File: src/rtl/game_pkg.sv
// Shared shooter-datapath definitions: screen geometry, bullet FSM states,
// default movement rate and a saturating subtract used for spawn clamping.
package game_pkg;

  localparam int SCREEN_W         = 640;
  localparam int SCREEN_H         = 480;
  localparam int STEP_DIV_DEFAULT = 250_000;

  typedef enum logic [1:0] {
    IDLE = 2'd0,
    FLY  = 2'd1,
    COOL = 2'd2
  } bullet_state_t;

  // a - b floored at zero, so a spawn near the top edge never wraps.
  function automatic logic [9:0] sat_sub10(input logic [9:0] a, input logic [9:0] b);
    return (a < b) ? 10'd0 : (a - b);
  endfunction

endpackage

File: src/rtl/player_bullet_ctrl_if.sv
// Player bullet bus: fire/plane/hit inputs from the game, bullet position and
// status toward the collision judge.
interface player_bullet_ctrl_if;
  logic       fire;
  logic [9:0] plane_x;
  logic [9:0] plane_y;
  logic       hit;
  logic [9:0] b_x;
  logic [9:0] b_y;
  logic       mybullet_en;
  logic       shot;

  modport master (
    output fire, plane_x, plane_y, hit,
    input  b_x, b_y, mybullet_en, shot
  );

  modport slave (
    input  fire, plane_x, plane_y, hit,
    output b_x, b_y, mybullet_en, shot
  );
endinterface

File: src/rtl/player_bullet_ctrl_step_ticker.sv
// Enable-gated clock divider: wraps every DIV cycles and flags the wrap cycle.
// Held at zero while disabled so the first tick lands DIV cycles after enable.
module step_ticker import game_pkg::*; #(
  parameter int DIV = STEP_DIV_DEFAULT
) (
  input  logic clk,
  input  logic rst,
  input  logic en,
  output logic tick
);

  localparam int CLOG_W = (DIV > 1) ? $clog2(DIV) : 1;
  localparam int CNT_W  = (CLOG_W > 18) ? CLOG_W : 18;
  localparam logic [CNT_W-1:0] LP_LAST = CNT_W'(DIV - 1);

  logic [CNT_W-1:0] r_cnt;

  assign tick = en && (r_cnt == LP_LAST);

  always_ff @(posedge clk) begin
    if (rst || !en) begin
      r_cnt <= '0;
    end else if (tick) begin
      r_cnt <= '0;
    end else begin
      r_cnt <= r_cnt + 1'b1;
    end
  end

endmodule

File: src/rtl/player_bullet_ctrl.sv
// Single player bullet: launch on a fire edge, climb at a fixed step rate,
// retire on hit or top-of-screen exit, then enforce a step-counted cooldown.
module player_bullet_ctrl import game_pkg::*; #(
  parameter int STEP_DIV = STEP_DIV_DEFAULT,
  parameter int SPEED    = 4,
  parameter int X_OFF    = 14,
  parameter int Y_OFF    = 16,
  parameter int COOLDOWN = 8
) (
  input  logic                 clk,
  input  logic                 rst,
  player_bullet_ctrl_if.slave  bus
);

  localparam int COOL_W = (COOLDOWN > 1) ? $clog2(COOLDOWN) : 1;
  localparam logic [COOL_W-1:0] LP_COOL_LAST = COOL_W'((COOLDOWN > 0) ? COOLDOWN - 1 : 0);
  localparam logic [9:0] LP_SPEED = 10'(SPEED);
  localparam logic [9:0] LP_X_OFF = 10'(X_OFF);
  localparam logic [9:0] LP_Y_OFF = 10'(Y_OFF);

  bullet_state_t     r_state, w_state_next;
  logic [9:0]        r_b_x, w_b_x_next;
  logic [9:0]        r_b_y, w_b_y_next;
  logic              r_en, w_en_next;
  logic              r_shot, w_shot_next;
  logic [COOL_W-1:0] r_cool_cnt, w_cool_next;
  logic              r_fire_q;
  logic              r_rst_d;
  logic              w_fire_edge;
  logic              w_tick;

  // r_rst_d masks the first post-reset cycle, when r_fire_q has not yet
  // caught up with a fire level held through reset.
  assign w_fire_edge = bus.fire && !r_fire_q && !r_rst_d;

  step_ticker #(.DIV(STEP_DIV)) u_step_ticker (
    .clk  (clk),
    .rst  (rst),
    .en   (r_state != IDLE),
    .tick (w_tick)
  );

  always_ff @(posedge clk) begin
    if (rst) begin
      r_state    <= IDLE;
      r_b_x      <= '0;
      r_b_y      <= '0;
      r_en       <= 1'b0;
      r_shot     <= 1'b0;
      r_cool_cnt <= '0;
      r_fire_q   <= 1'b0;
      r_rst_d    <= 1'b1;
    end else begin
      r_state    <= w_state_next;
      r_b_x      <= w_b_x_next;
      r_b_y      <= w_b_y_next;
      r_en       <= w_en_next;
      r_shot     <= w_shot_next;
      r_cool_cnt <= w_cool_next;
      r_fire_q   <= bus.fire;
      r_rst_d    <= 1'b0;
    end
  end

  always_comb begin
    w_state_next = r_state;
    w_b_x_next   = r_b_x;
    w_b_y_next   = r_b_y;
    w_en_next    = r_en;
    w_shot_next  = 1'b0;
    w_cool_next  = r_cool_cnt;
    case (r_state)
      IDLE: begin
        if (w_fire_edge) begin
          w_b_x_next   = bus.plane_x + LP_X_OFF;
          w_b_y_next   = sat_sub10(bus.plane_y, LP_Y_OFF);
          w_en_next    = 1'b1;
          w_shot_next  = 1'b1;
          w_state_next = FLY;
        end
      end
      FLY: begin
        // A hit coinciding with a tick retires without moving the bullet.
        if (bus.hit || (w_tick && (r_b_y < LP_SPEED))) begin
          w_en_next    = 1'b0;
          w_cool_next  = '0;
          w_state_next = COOL;
        end else if (w_tick) begin
          w_b_y_next = r_b_y - LP_SPEED;
        end
      end
      COOL: begin
        if (COOLDOWN == 0) begin
          w_state_next = IDLE;
        end else if (w_tick) begin
          if (r_cool_cnt == LP_COOL_LAST) begin
            w_state_next = IDLE;
          end else begin
            w_cool_next = r_cool_cnt + 1'b1;
          end
        end
      end
      default: begin
        w_state_next = IDLE;
        w_en_next    = 1'b0;
      end
    endcase
  end

  assign bus.b_x         = r_b_x;
  assign bus.b_y         = r_b_y;
  assign bus.mybullet_en = r_en;
  assign bus.shot        = r_shot;

endmodule

File: src/flat_wrapper.sv
// flat-port wrapper written by rule: the top's interface ports become plain ports
module player_bullet_ctrl_flat import game_pkg::*;
#(
  parameter int STEP_DIV = STEP_DIV_DEFAULT,
  parameter int SPEED    = 4,
  parameter int X_OFF    = 14,
  parameter int Y_OFF    = 16,
  parameter int COOLDOWN = 8
)
  (clk, rst, bus_fire, bus_plane_x, bus_plane_y, bus_hit, bus_b_x, bus_b_y, bus_mybullet_en, bus_shot);
  player_bullet_ctrl_if bus_i ();
  input  logic clk;
  input  logic rst;
  input wire logic [$bits(bus_i.fire)-1:0] bus_fire;
  input wire logic [$bits(bus_i.plane_x)-1:0] bus_plane_x;
  input wire logic [$bits(bus_i.plane_y)-1:0] bus_plane_y;
  input wire logic [$bits(bus_i.hit)-1:0] bus_hit;
  output wire logic [$bits(bus_i.b_x)-1:0] bus_b_x;
  output wire logic [$bits(bus_i.b_y)-1:0] bus_b_y;
  output wire logic [$bits(bus_i.mybullet_en)-1:0] bus_mybullet_en;
  output wire logic [$bits(bus_i.shot)-1:0] bus_shot;
  assign bus_i.fire = bus_fire;
  assign bus_i.plane_x = bus_plane_x;
  assign bus_i.plane_y = bus_plane_y;
  assign bus_i.hit = bus_hit;
  assign bus_b_x = bus_i.b_x;
  assign bus_b_y = bus_i.b_y;
  assign bus_mybullet_en = bus_i.mybullet_en;
  assign bus_shot = bus_i.shot;
  player_bullet_ctrl #(.STEP_DIV(STEP_DIV), .SPEED(SPEED), .X_OFF(X_OFF), .Y_OFF(Y_OFF), .COOLDOWN(COOLDOWN)) u_core (.clk(clk), .rst(rst), .bus(bus_i));
endmodule
File: config.mk
export PLATFORM = asap7
export DESIGN_NAME = player_bullet_ctrl_flat
export DESIGN_NICKNAME = d
export VERILOG_FILES = /design/src/rtl/game_pkg.sv /design/src/rtl/player_bullet_ctrl_if.sv /design/src/rtl/player_bullet_ctrl_step_ticker.sv /design/src/rtl/player_bullet_ctrl.sv /design/src/flat_wrapper.sv
export SDC_FILE = /design/constraint.sdc
export NUM_CORES = 1
export LEC_CHECK = 0
export BUFFER_PORTS_ARGS = -buffer_cell BUFx2_ASAP7_75t_R
export CORE_MARGIN = 0.5
export CORE_UTILIZATION = 40
export CORNER = TC
export CTS_CLUSTER_SIZE = 16
export DETAILED_ROUTE_END_ITERATION = 10
export PLACE_DENSITY_LB_ADDON = 0.2
export SETUP_SLACK_MARGIN = 15.0
export SYNTH_ARGS = -nofsm -noshare
export SYNTH_HDL_FRONTEND = slang
export SYNTH_SLANG_ARGS = --single-unit
File: constraint.sdc
# times in ps, capacitances in fF
create_clock -name clk -period 340 [get_ports clk]
set_input_delay 0 -clock clk [delete_from_list [all_inputs] [get_ports clk]]
set_output_delay 0 -clock clk [all_outputs]
set_load 0.5 [all_outputs]
==> results of run 1 <==
[state kept, by name, indices dropped and copies added (netlist names), 2 cells and up]
| signal | flops |
|---|---|
| u_core.bus.b_x | 10 |
| u_core.bus.b_y | 10 |
| u_core.r_cool_cnt | 3 |
| u_core.r_state | 2 |
| u_core.u_step_ticker.r_cnt | 18 |
[power breakdown]
| group | switching [mW] | internal (mW) | leakage, nW | total [mW] |
|---|---|---|---|---|
| registers | 0.00507 | 0.174 | 10.4 | 0.179 |
| clock network | 0.0540 | 0.0339 | 0.861 | 0.0880 |
| logic | 0.0428 | 0.0462 | 29.9 | 0.0890 |
[per-stage QoR]
stage	area, um2	worst slack, ps	cells	util, %
2_1_floorplan	36.8	23.5	292	-
3_3_place_gp	42.5	15.9	410	47.3
3_5_place_dp	42.5	12.0	410	47.3
4_1_cts	45.8	17.6	453	51.0
5_1_grt	45.9	16.7	454	51.1
6_report	45.9	23.7	454	51.1
[routing by layer]
layer  part of all wire (%)  up-vias  GRT usage, %
M4                      6.8       30          1.75
M5                      2.0        0          1.47
M6                        0        0             0
M3                       49      118          16.0
M1                        -     1206             -
M7                        0        -             0
M2                       42     1575          18.3
[final timing paths]
path	cells after the start	slack, ps	startpoint	end
worst max-delay path	6	24	u_core.u_step_ticker.r_cnt[0]	u_core.u_step_ticker.r_cnt[15]
worst min-delay path	5	3	bus_plane_y[5]	u_core.bus.b_y[6]
worst max register to register	6	24	u_core.u_step_ticker.r_cnt[0]	u_core.u_step_ticker.r_cnt[15]
worst min register to register	1	58	u_core.bus.b_x[3]	u_core.bus.b_x[3]
[worst max-delay path, cell delays in order, from the launching register on]
cell,delay [ps]
DFFHQNx1,61
BUFx3,27
OR5x1,43
OR5x1,66
OR4x1,54
XOR2x2,38
AND2x2,19
[cell families after synthesis]
family          after synthesis  synth area share (%)
buf+inv                      48                  6.77
compound gates               62                  19.6
flops                        47                  37.2
xor+xnor                     13                  5.66
simple gates                122                  30.7
[placed cells by master, fill, tap and decap left out, drive strengths merged, types with 3 or more instances in the layout]
master	Yosys	final
XOR2	6	6
INV	37	38
OAI21	5	5
OR5	4	4
BUF	11	102
OR4	8	8
AO32	10	10
NAND2	24	24
AO21	13	13
DFFHQN	47	47
OR2	6	6
AO221	3	3
XNOR2	7	7
OA21	7	7
AOI21	6	6
OR3	12	12
AND4	7	7
OA211	12	12
NOR2	14	14
AND2	16	16
AND3	26	26
[layout make-up]
cell class / count / area, um2 / share of cell area, %
Sequential cell: 47 / 13.7 / 29.9
Tap cell: 70 / 2.04 / 4.45
Multi-Input combinational cell: 197 / 20.6 / 44.9
Inverter: 37 / 1.62 / 3.52
Clock inverter: 1 / 0.0729 / 0.159
Timing Repair Buffer: 95 / 7.17 / 15.6
Clock buffer: 7 / 0.685 / 1.49
[timing repair]
item / CTS / global route
gates resized for setup: 0 / 0
setup endpoints to repair: 1 / 3
hold buffers: 33 / 0
setup buffers: 2 / 1
cloned: 0 / 0
pin swaps: 0 / 2
endpoints found under the hold margin: 20 / 0
==> impl_metrics.json, run 1 <==
{
  "die_w_um": 10.6,
  "clock-sinks": 47,
  "routed-wl-m3_um": 340,
  "synth-main-ff-cell": "DFFHQNx1",
  "path_class": "reg2reg",
  "outcome": "completed",
  "cts-buffers-inserted": 5,
  "synth.most_common_cell": "DFFHQNx1",
  "post_synth.cell_area_avg_um2": 0.126,
  "cp_max_fo": 6,
  "grt_max_degree": 23,
  "ir_drop_mv": 2.22,
  "max_cap_viol_count": 0,
  "drt-m2-wl_um": 289,
  "antenna_cells": 0,
  "ctsHtreeMaxLevel": 2,
  "setup_viol": 0,
  "area_growth_pct": 24.7,
  "row_count": 35,
  "root_buffer": "BUFx2",
  "crit_arrival_ps": 364,
  "ant_nets": 0,
  "io-pin-count": 46,
  "relSlewSlack_pct": 56.4,
  "synth_common_cells": "DFFHQNx1 (47), INVx1 (37), AND3x1 (26)",
  "end_kind": "register",
  "die-area_um2": 112,
  "syn_nets": 316,
  "m4_length_um": 47,
  "clk_latency_ps": 58,
  "globalRouteOverflowTotal": 0,
  "ys_seq_elements": 47,
  "p_total_uw": 356,
  "syn_inst": 292,
  "yosys_warnings": 1,
  "syn_area_um2": 36.8,
  "start_kind": "register",
  "initial_utilization_pct": 41.0,
  "cp.required_ps": 388,
  "finalWirelength_um": 692,
  "worst_hold_slack_ps": 3.39,
  "yosys.area.top_type_share_pct": 37.2,
  "clk_pin_slew_ps": 45,
  "p_per_area_mw_per_mm2": 7750,
  "rsz0062_at_grt": "no",
  "core-area_um2": 89.8,
  "grt_pass1_wl_um": 1150,
  "post-route-period-util_pct": 93.0,
  "slew_viol_final": 0,
  "skew_ps": 7.00,
  "fin_crit_ps": 316,
  "grt_pass1_vias": 2731,
  "drt-initial-drc-count": 58,
  "cts_tree": "done",
  "min_path_type": "in2reg",
  "drive_gt1_share_pct": 41.4,
  "fmax_mhz": 3160,
  "ys_async_sr_fraction_pct": 0,
  "nFillCells": 492,
  "hpwlAfterDp_um": 489,
  "portBuffers": 45,
  "drtPass1Iterations": 3,
  "tightest_slew_ps": 140,
  "clock_path_buffers": 2,
  "die_y_um": 10.6,
  "vias": 2929,
  "fin_setup_tns_ps": 0,
  "synth_area_leader_cell": "DFFHQNx1",
  "drc_errors": 0,
  "yosysSeqAreaShare_pct": 37.2,
  "ys_types": 31,
  "yosys-top-cells-area": "DFFHQNx1 (37%), AND3x1 (6.2%), NAND2x1 (5.7%)",
  "hold_viol_final": 0,
  "viasPerCell": 6.45,
  "p_leak_nw": 41.2,
  "drt-wirelength-per-cell_um": 1.52,
  "place.gp.congestion": 0.507,
  "track_usage_pct": 7.74,
  "nets": 407
}
(Power assumes the default switching activity.)
==> run 2: changes to the inputs <==
--- a/config.mk
+++ b/config.mk
@@ -12,6 +12,7 @@
 export CTS_CLUSTER_SIZE = 16
 export DETAILED_ROUTE_END_ITERATION = 10
 export PLACE_DENSITY_LB_ADDON = 0.2
+export REMOVE_ABC_BUFFERS = 1
 export SETUP_SLACK_MARGIN = 15.0
 export SYNTH_ARGS = -nofsm -noshare
 export SYNTH_HDL_FRONTEND = slang
==> run 2 against run 1 <==
Against the previous run:
- design area up 0.54%
- core utilization up 0.28 points
- routed wire length up 2.3%
- final cell count unchanged
- clock skew down 0.22 ps
- non-clock buffer count unchanged
==> impl_metrics.json, run 2 (synthesis results as in run 1) <==
{
  "fmax_mhz": 3110,
  "clk_pin_slew_ps": 44,
  "cts_tree": "done",
  "rr_worst_depth": 5,
  "reg2reg_from": "u_core.u_step_ticker.r_cnt[0]",
  "outcome": "completed",
  "slew_viol_final": 0,
  "post-route-period-util_pct": 94.5,
  "drt-initial-drc-count": 48,
  "die_w_um": 10.6,
  "skew_ps": 6.78,
  "clk_latency_ps": 58,
  "p_leak_nw": 41.5,
  "tightest_slew_ps": 139,
  "hold_viol_final": 0,
  "routed-wl-m3_um": 356,
  "final_common_cell": "BUFx2",
  "dpl_cell_area_um2": 42.6,
  "route.top_layer_used": "M5",
  "rsz0062_at_grt": "yes",
  "ant_nets": 0,
  "setup_viol": 0,
  "crit_path_frequent_cell": "OR4x1",
  "max_cap_viol_count": 0,
  "fin_setup_tns_ps": 0,
  "finalWirelength_um": 708,
  "hpwlAfterDp_um": 502,
  "row_count": 35,
  "ctsHtreeMaxLevel": 2,
  "vias": 2930,
  "antenna_cells": 0,
  "r2r_slack_ps": 19,
  "path_class": "reg2reg",
  "io-pin-count": 46,
  "p_per_area_mw_per_mm2": 8150,
  "viasPerCell": 6.45,
  "ir_drop_mv": 2.87,
  "path_cells": "OR4x1, OR5x1, OR4x1, NAND2x1, OA211x2",
  "drt-m2-wl_um": 285,
  "crit_arrival_ps": 368,
  "min_path_type": "in2reg",
  "start_kind": "register",
  "track_usage_pct": 7.85,
  "nets": 407,
  "cp.required_ps": 386,
  "max_stage_delay_ps": 76,
  "crit_path_start": "u_core.u_step_ticker.r_cnt[0]",
  "clock_path_buffers": 2,
  "grt_max_degree": 23,
  "drt-wirelength-per-cell_um": 1.56,
  "largest_register": "u_core.u_step_ticker.r_cnt",
  "die-area_um2": 112,
  "end_kind": "register",
  "grt_pass1_wl_um": 1170,
  "critPathSlowestCell": "DFFHQNx1",
  "area_growth_pct": 25.4,
  "root_buffer": "BUFx2",
  "drive_gt1_share_pct": 41.4,
  "crit_end": "u_core.bus.b_y[4]",
  "globalRouteOverflowTotal": 0,
  "die_y_um": 10.6,
  "drtPass1Iterations": 3,
  "core-area_um2": 89.8,
  "mostFrequentLayoutCells": "BUFx2 (84), DFFHQNx1 (47), INVx1 (37), AND3x1 (26), NAND2x1 (24)",
  "largest_reg_flops": 18,
  "portBuffers": 45,
  "relSlewSlack_pct": 56.7,
  "cp_max_fo": 7,
  "clock-sinks": 47,
  "fin_crit_ps": 321,
  "place.gp.congestion": 0.513,
  "grt_pass1_vias": 2771,
  "cts-buffers-inserted": 5,
  "fin_area_um2": 46.2,
  "r2r_end": "u_core.bus.b_y[4]",
  "m4_length_um": 52,
  "initial_utilization_pct": 41.0,
  "drc_errors": 0
}
-- run 2: metal layers --
metal / vias to the layer above / track usage [%]
M1: 1206 / -
M2: 1559 / 17.6
M3: 136 / 16.8
M4: 29 / 1.96
M5: 0 / 1.54
M6: 0 / 0
M7: - / 0
-- run 2: cell type report --
type,count,area [um2]
Sequential cell,47,13.7
Fill cell,464,43.7
Timing Repair Buffer,95,7.16
Clock inverter,1,0.102
Clock buffer,7,0.919
Multi-Input combinational cell,197,20.6
Tap cell,70,2.04
Inverter,37,1.62
-- run 2: metrics by stage --
| stage | hold WS (ps) | total power, mW | setup WS [ps] | std cells | util [%] |
|---|---|---|---|---|---|
| 2_1_floorplan | -10.6 | 0.243 | 10.2 | 281 | - |
| 3_3_place_gp | 25.5 | 0.268 | 26.0 | 411 | 47.4 |
| 3_5_place_dp | 26.0 | 0.268 | 22.9 | 411 | 47.4 |
| 4_1_cts | 1.03 | 0.377 | 19.7 | 452 | 51.2 |
| 5_1_grt | 0.993 | 0.386 | 13.0 | 454 | 51.4 |
| 6_report | 3.56 | 0.376 | 18.8 | 454 | 51.4 |
-- run 2: worst min-delay path by stage --
stage	from	end	slack (ps)	cells past startpoint
detailed placement	bus_fire	u_core.r_fire_q	26	2
finish	bus_plane_y[8]	u_core.bus.b_y[8]	4	4
global route	bus_plane_y[4]	u_core.bus.b_y[6]	1	5
global placement	bus_fire	u_core.r_fire_q	25	2
CTS	bus_plane_y[5]	u_core.bus.b_y[6]	1	5
floorplan	rst	u_core.r_rst_d	-11	0
-- run 2: where the power goes --
part | leakage, nW | internal [mW] | total [mW] | switching [mW]
Sequential | 10.4 | 0.174 | 0.180 | 0.00586
Clock | 1.32 | 0.0514 | 0.108 | 0.0567
Combinational | 29.8 | 0.0463 | 0.0888 | 0.0424
Total | 41.5 | 0.271 | 0.376 | 0.105
-- run 2: what timing repair did --
action | 4_1_cts | 5_1_grt
endpoints found under the hold margin | 20 | 1
setup buffers | 0 | 1
gates resized for setup | 0 | 0
hold buffers | 33 | 1
setup endpoints to repair | 0 | 4
-- run 2: critical path: cells and delay by family, from the launching register on --
family | cells | cell delay, ps
AOI/OAI and AO/OA | 1 | 37
DFF | 1 | 76
and+or+nand+nor | 4 | 195
==> run 3: changes to the inputs <==
--- a/config.mk
+++ b/config.mk
@@ -5,6 +5,7 @@
 export SDC_FILE = /design/constraint.sdc
 export NUM_CORES = 1
 export LEC_CHECK = 0
+export ABC_AREA = 1
 export BUFFER_PORTS_ARGS = -buffer_cell BUFx2_ASAP7_75t_R
 export CORE_MARGIN = 0.5
 export CORE_UTILIZATION = 40
@@ -14,6 +15,7 @@
 export PLACE_DENSITY_LB_ADDON = 0.2
 export REMOVE_ABC_BUFFERS = 1
 export SETUP_SLACK_MARGIN = 15.0
+export SKIP_LAST_GASP = 1
 export SYNTH_ARGS = -nofsm -noshare
 export SYNTH_HDL_FRONTEND = slang
 export SYNTH_SLANG_ARGS = --single-unit
==> run 3 against run 2 <==
Against the previous run:
- clock-buffer cell count is 1 lower
- die area grew 18%
- sequential power down 2%
- critical path type unchanged
- highest routed layer unchanged
==> impl_metrics.json, run 3 <==
{
  "die_w_um": 11.5,
  "yosysSeqAreaShare_pct": 31.0,
  "nFillCells": 560,
  "clock_path_buffers": 2,
  "cts_tree": "done",
  "initial_utilization_pct": 41.4,
  "path_delay_family": "simple AND/OR/NAND/NOR gates",
  "p_total_uw": 367,
  "io-pin-count": 46,
  "syn_area_um2": 44.2,
  "mostFrequentLayoutCells": "BUFx2 (101), INVx1 (58), DFFHQNx1 (47), NAND2x1 (33), NOR2x1 (30)",
  "routed-wl-m3_um": 388,
  "rr_worst_depth": 8,
  "yosys.area.top_type_share_pct": 31.0,
  "ys_async_sr_fraction_pct": 0,
  "setup_viol": 0,
  "synth-main-ff-cell": "DFFHQNx1",
  "ys_seq_elements": 47,
  "drt-initial-drc-count": 81,
  "die-area_um2": 133,
  "path_depth": 8,
  "globalRouteOverflowTotal": 0,
  "ys_types": 31,
  "synth_common_cells": "INVx1 (58), DFFHQNx1 (47), NAND2x1 (33)",
  "ctsHtreeMaxLevel": 2,
  "cp_max_fo": 8,
  "finalWirelength_um": 758,
  "fin_crit_ps": 294,
  "critPathSlowestCell": "DFFHQNx1",
  "track_usage_pct": 7.39,
  "vias": 3019,
  "switchingPower_uw": 106,
  "fmax_mhz": 3400,
  "p_per_area_mw_per_mm2": 6790,
  "p_seq_share_pct": 47.8,
  "hold_viol_final": 0,
  "setup_slack_ps": 46.3,
  "start_kind": "register",
  "grt_max_degree": 19,
  "largest_register": "u_core.u_step_ticker.r_cnt",
  "grt_pass1_wl_um": 1300,
  "switching_share_pct": 28.9,
  "final_common_cell": "BUFx2",
  "max_cap_viol_count": 0,
  "cp.required_ps": 384,
  "worst-path-buf-inv": 1,
  "nets": 476,
  "power.internal_uw": 261,
  "path_class": "reg2reg",
  "min_path_type": "in2reg",
  "synth_area_leader_cell": "DFFHQNx1",
  "viasPerCell": 5.71,
  "placed_cells": 470,
  "drt-wirelength-per-cell_um": 1.43,
  "post-route-period-util_pct": 86.4,
  "p_leak_nw": 47.5,
  "skew_ps": 6.66,
  "tightest_slew_ps": 113,
  "clk_latency_ps": 60,
  "antenna_cells": 0,
  "crit_path_frequent_cell": "NAND2x2",
  "synth.most_common_cell": "INVx1",
  "drtPass1Iterations": 2,
  "ir_drop_mv": 3.00,
  "fin_setup_tns_ps": 0,
  "post_synth.cell_area_avg_um2": 0.125,
  "cts-buffers-inserted": 5,
  "portBuffers": 45,
  "root_buffer": "BUFx2",
  "rsz0062_at_grt": "no",
  "dp_slack_ps": 50.1,
  "clock-sinks": 47,
  "worstHoldPathCells": 6,
  "pwr-share-clk_pct": 29.3,
  "m4_length_um": 42,
  "ant_nets": 0,
  "die_y_um": 11.5,
  "row_count": 38,
  "area_growth_pct": 22.3,
  "fin_cells": 529,
  "core-area_um2": 107,
  "place.gp.congestion": 0.529,
  "outcome": "completed",
  "end_kind": "register",
  "relSlewSlack_pct": 64.6,
  "path_cells": "NAND2x2, NAND2x2, INVx2, NAND2x1, NOR3x1, AND3x1, OAI21x1, AOI21x1",
  "max_stage_delay_ps": 86,
  "drive_gt1_share_pct": 41.1,
  "pwr-share-comb_pct": 22.9,
  "slew_viol_final": 0,
  "post-route-util_pct": 50.6,
  "drt-m2-wl_um": 313,
  "crit_arrival_ps": 337,
  "hpwlAfterDp_um": 564,
  "yosys_warnings": 1,
  "grt_pass1_vias": 3008,
  "clk_pin_slew_ps": 47,
  "drc_errors": 0,
  "syn_inst": 355,
  "yosys-top-cells-area": "DFFHQNx1 (31%), NAND2x1 (6.5%), NOR2x1 (5.9%)",
  "largest_reg_flops": 18
}
-- run 3: power groups by stage --
stage          logic, mW  clock network (mW)  registers (mW)
5_1_grt           0.0885               0.115           0.176
2_1_floorplan     0.0563                   0           0.183
3_5_place_dp      0.0739                   0           0.183
3_3_place_gp      0.0738                   0           0.183
6_report          0.0841               0.108           0.176
4_1_cts           0.0838               0.110           0.176
-- run 3: metal layers --
layer | vias to the layer above | share of wire, % | global-route usage, %
M5 | 0 | 1.8 | 1.79
M6 | 0 | 0 | 0
M1 | 1316 | - | -
M7 | - | 0 | 0
M2 | 1581 | 41 | 16.1
M4 | 24 | 5.5 | 2.01
M3 | 98 | 51 | 15.8
-- run 3: per-stage QoR --
step | instance area, um2 | hold slack [ps]
after floorplan | 43.3 | -10.6
after global placement | 49.1 | 26.3
after detailed placement | 49.1 | 26.4
after CTS | 53.8 | 0.0566
after global routing | 54.1 | 2.42
final | 54.1 | 4.85
-- run 3: cells by family (layout without fill, tap and decap cells) --
| group | Yosys count | in the layout | share of synthesized area (%) |
|---|---|---|---|
| simple gates | 140 | 140 | 36.0 |
| compound gates | 78 | 78 | 19.0 |
| buf+inv | 77 | 175 | 9.23 |
| flops | 47 | 47 | 31.0 |
| xor+xnor | 13 | 13 | 4.71 |
-- run 3: area by class of cell --
type,count,area (um2),area share (%)
clock buffer,6,0.802,1.48
clock inverter,2,0.394,0.728
inverter,68,3.19,5.91
multi-input combinational,231,26.4,48.9
sequential,47,13.7,25.4
tap,76,2.22,4.10
timing repair buffer,99,7.32,13.5
-- run 3: worst paths after layout --
| kind | from | end | slack (ps) |
|---|---|---|---|
| worst min register to register | u_core.bus.b_x[1] | u_core.bus.b_x[1] | 52 |
| worst max register to register | u_core.r_state[1] | u_core.bus.b_y[8] | 46 |
| worst min-delay path | bus_plane_y[2] | u_core.bus.b_y[2] | 5 |
| worst max-delay path | u_core.r_state[1] | u_core.bus.b_y[8] | 46 |
-- run 3: timing repair --
action,CTS,global route
hold buffers,47,4
gates resized for setup,0,0
setup buffers,0,0
hold endpoints to repair,26,4
-- run 3: worst register-to-register path, stage by stage, from the launching register on --
cell and delay [ps]:
DFFHQNx1 86, NAND2x2 35, NAND2x2 17, INVx2 10
NAND2x1 13, NOR3x1 18, AND3x1 63, OAI21x1 22
AOI21x1 14
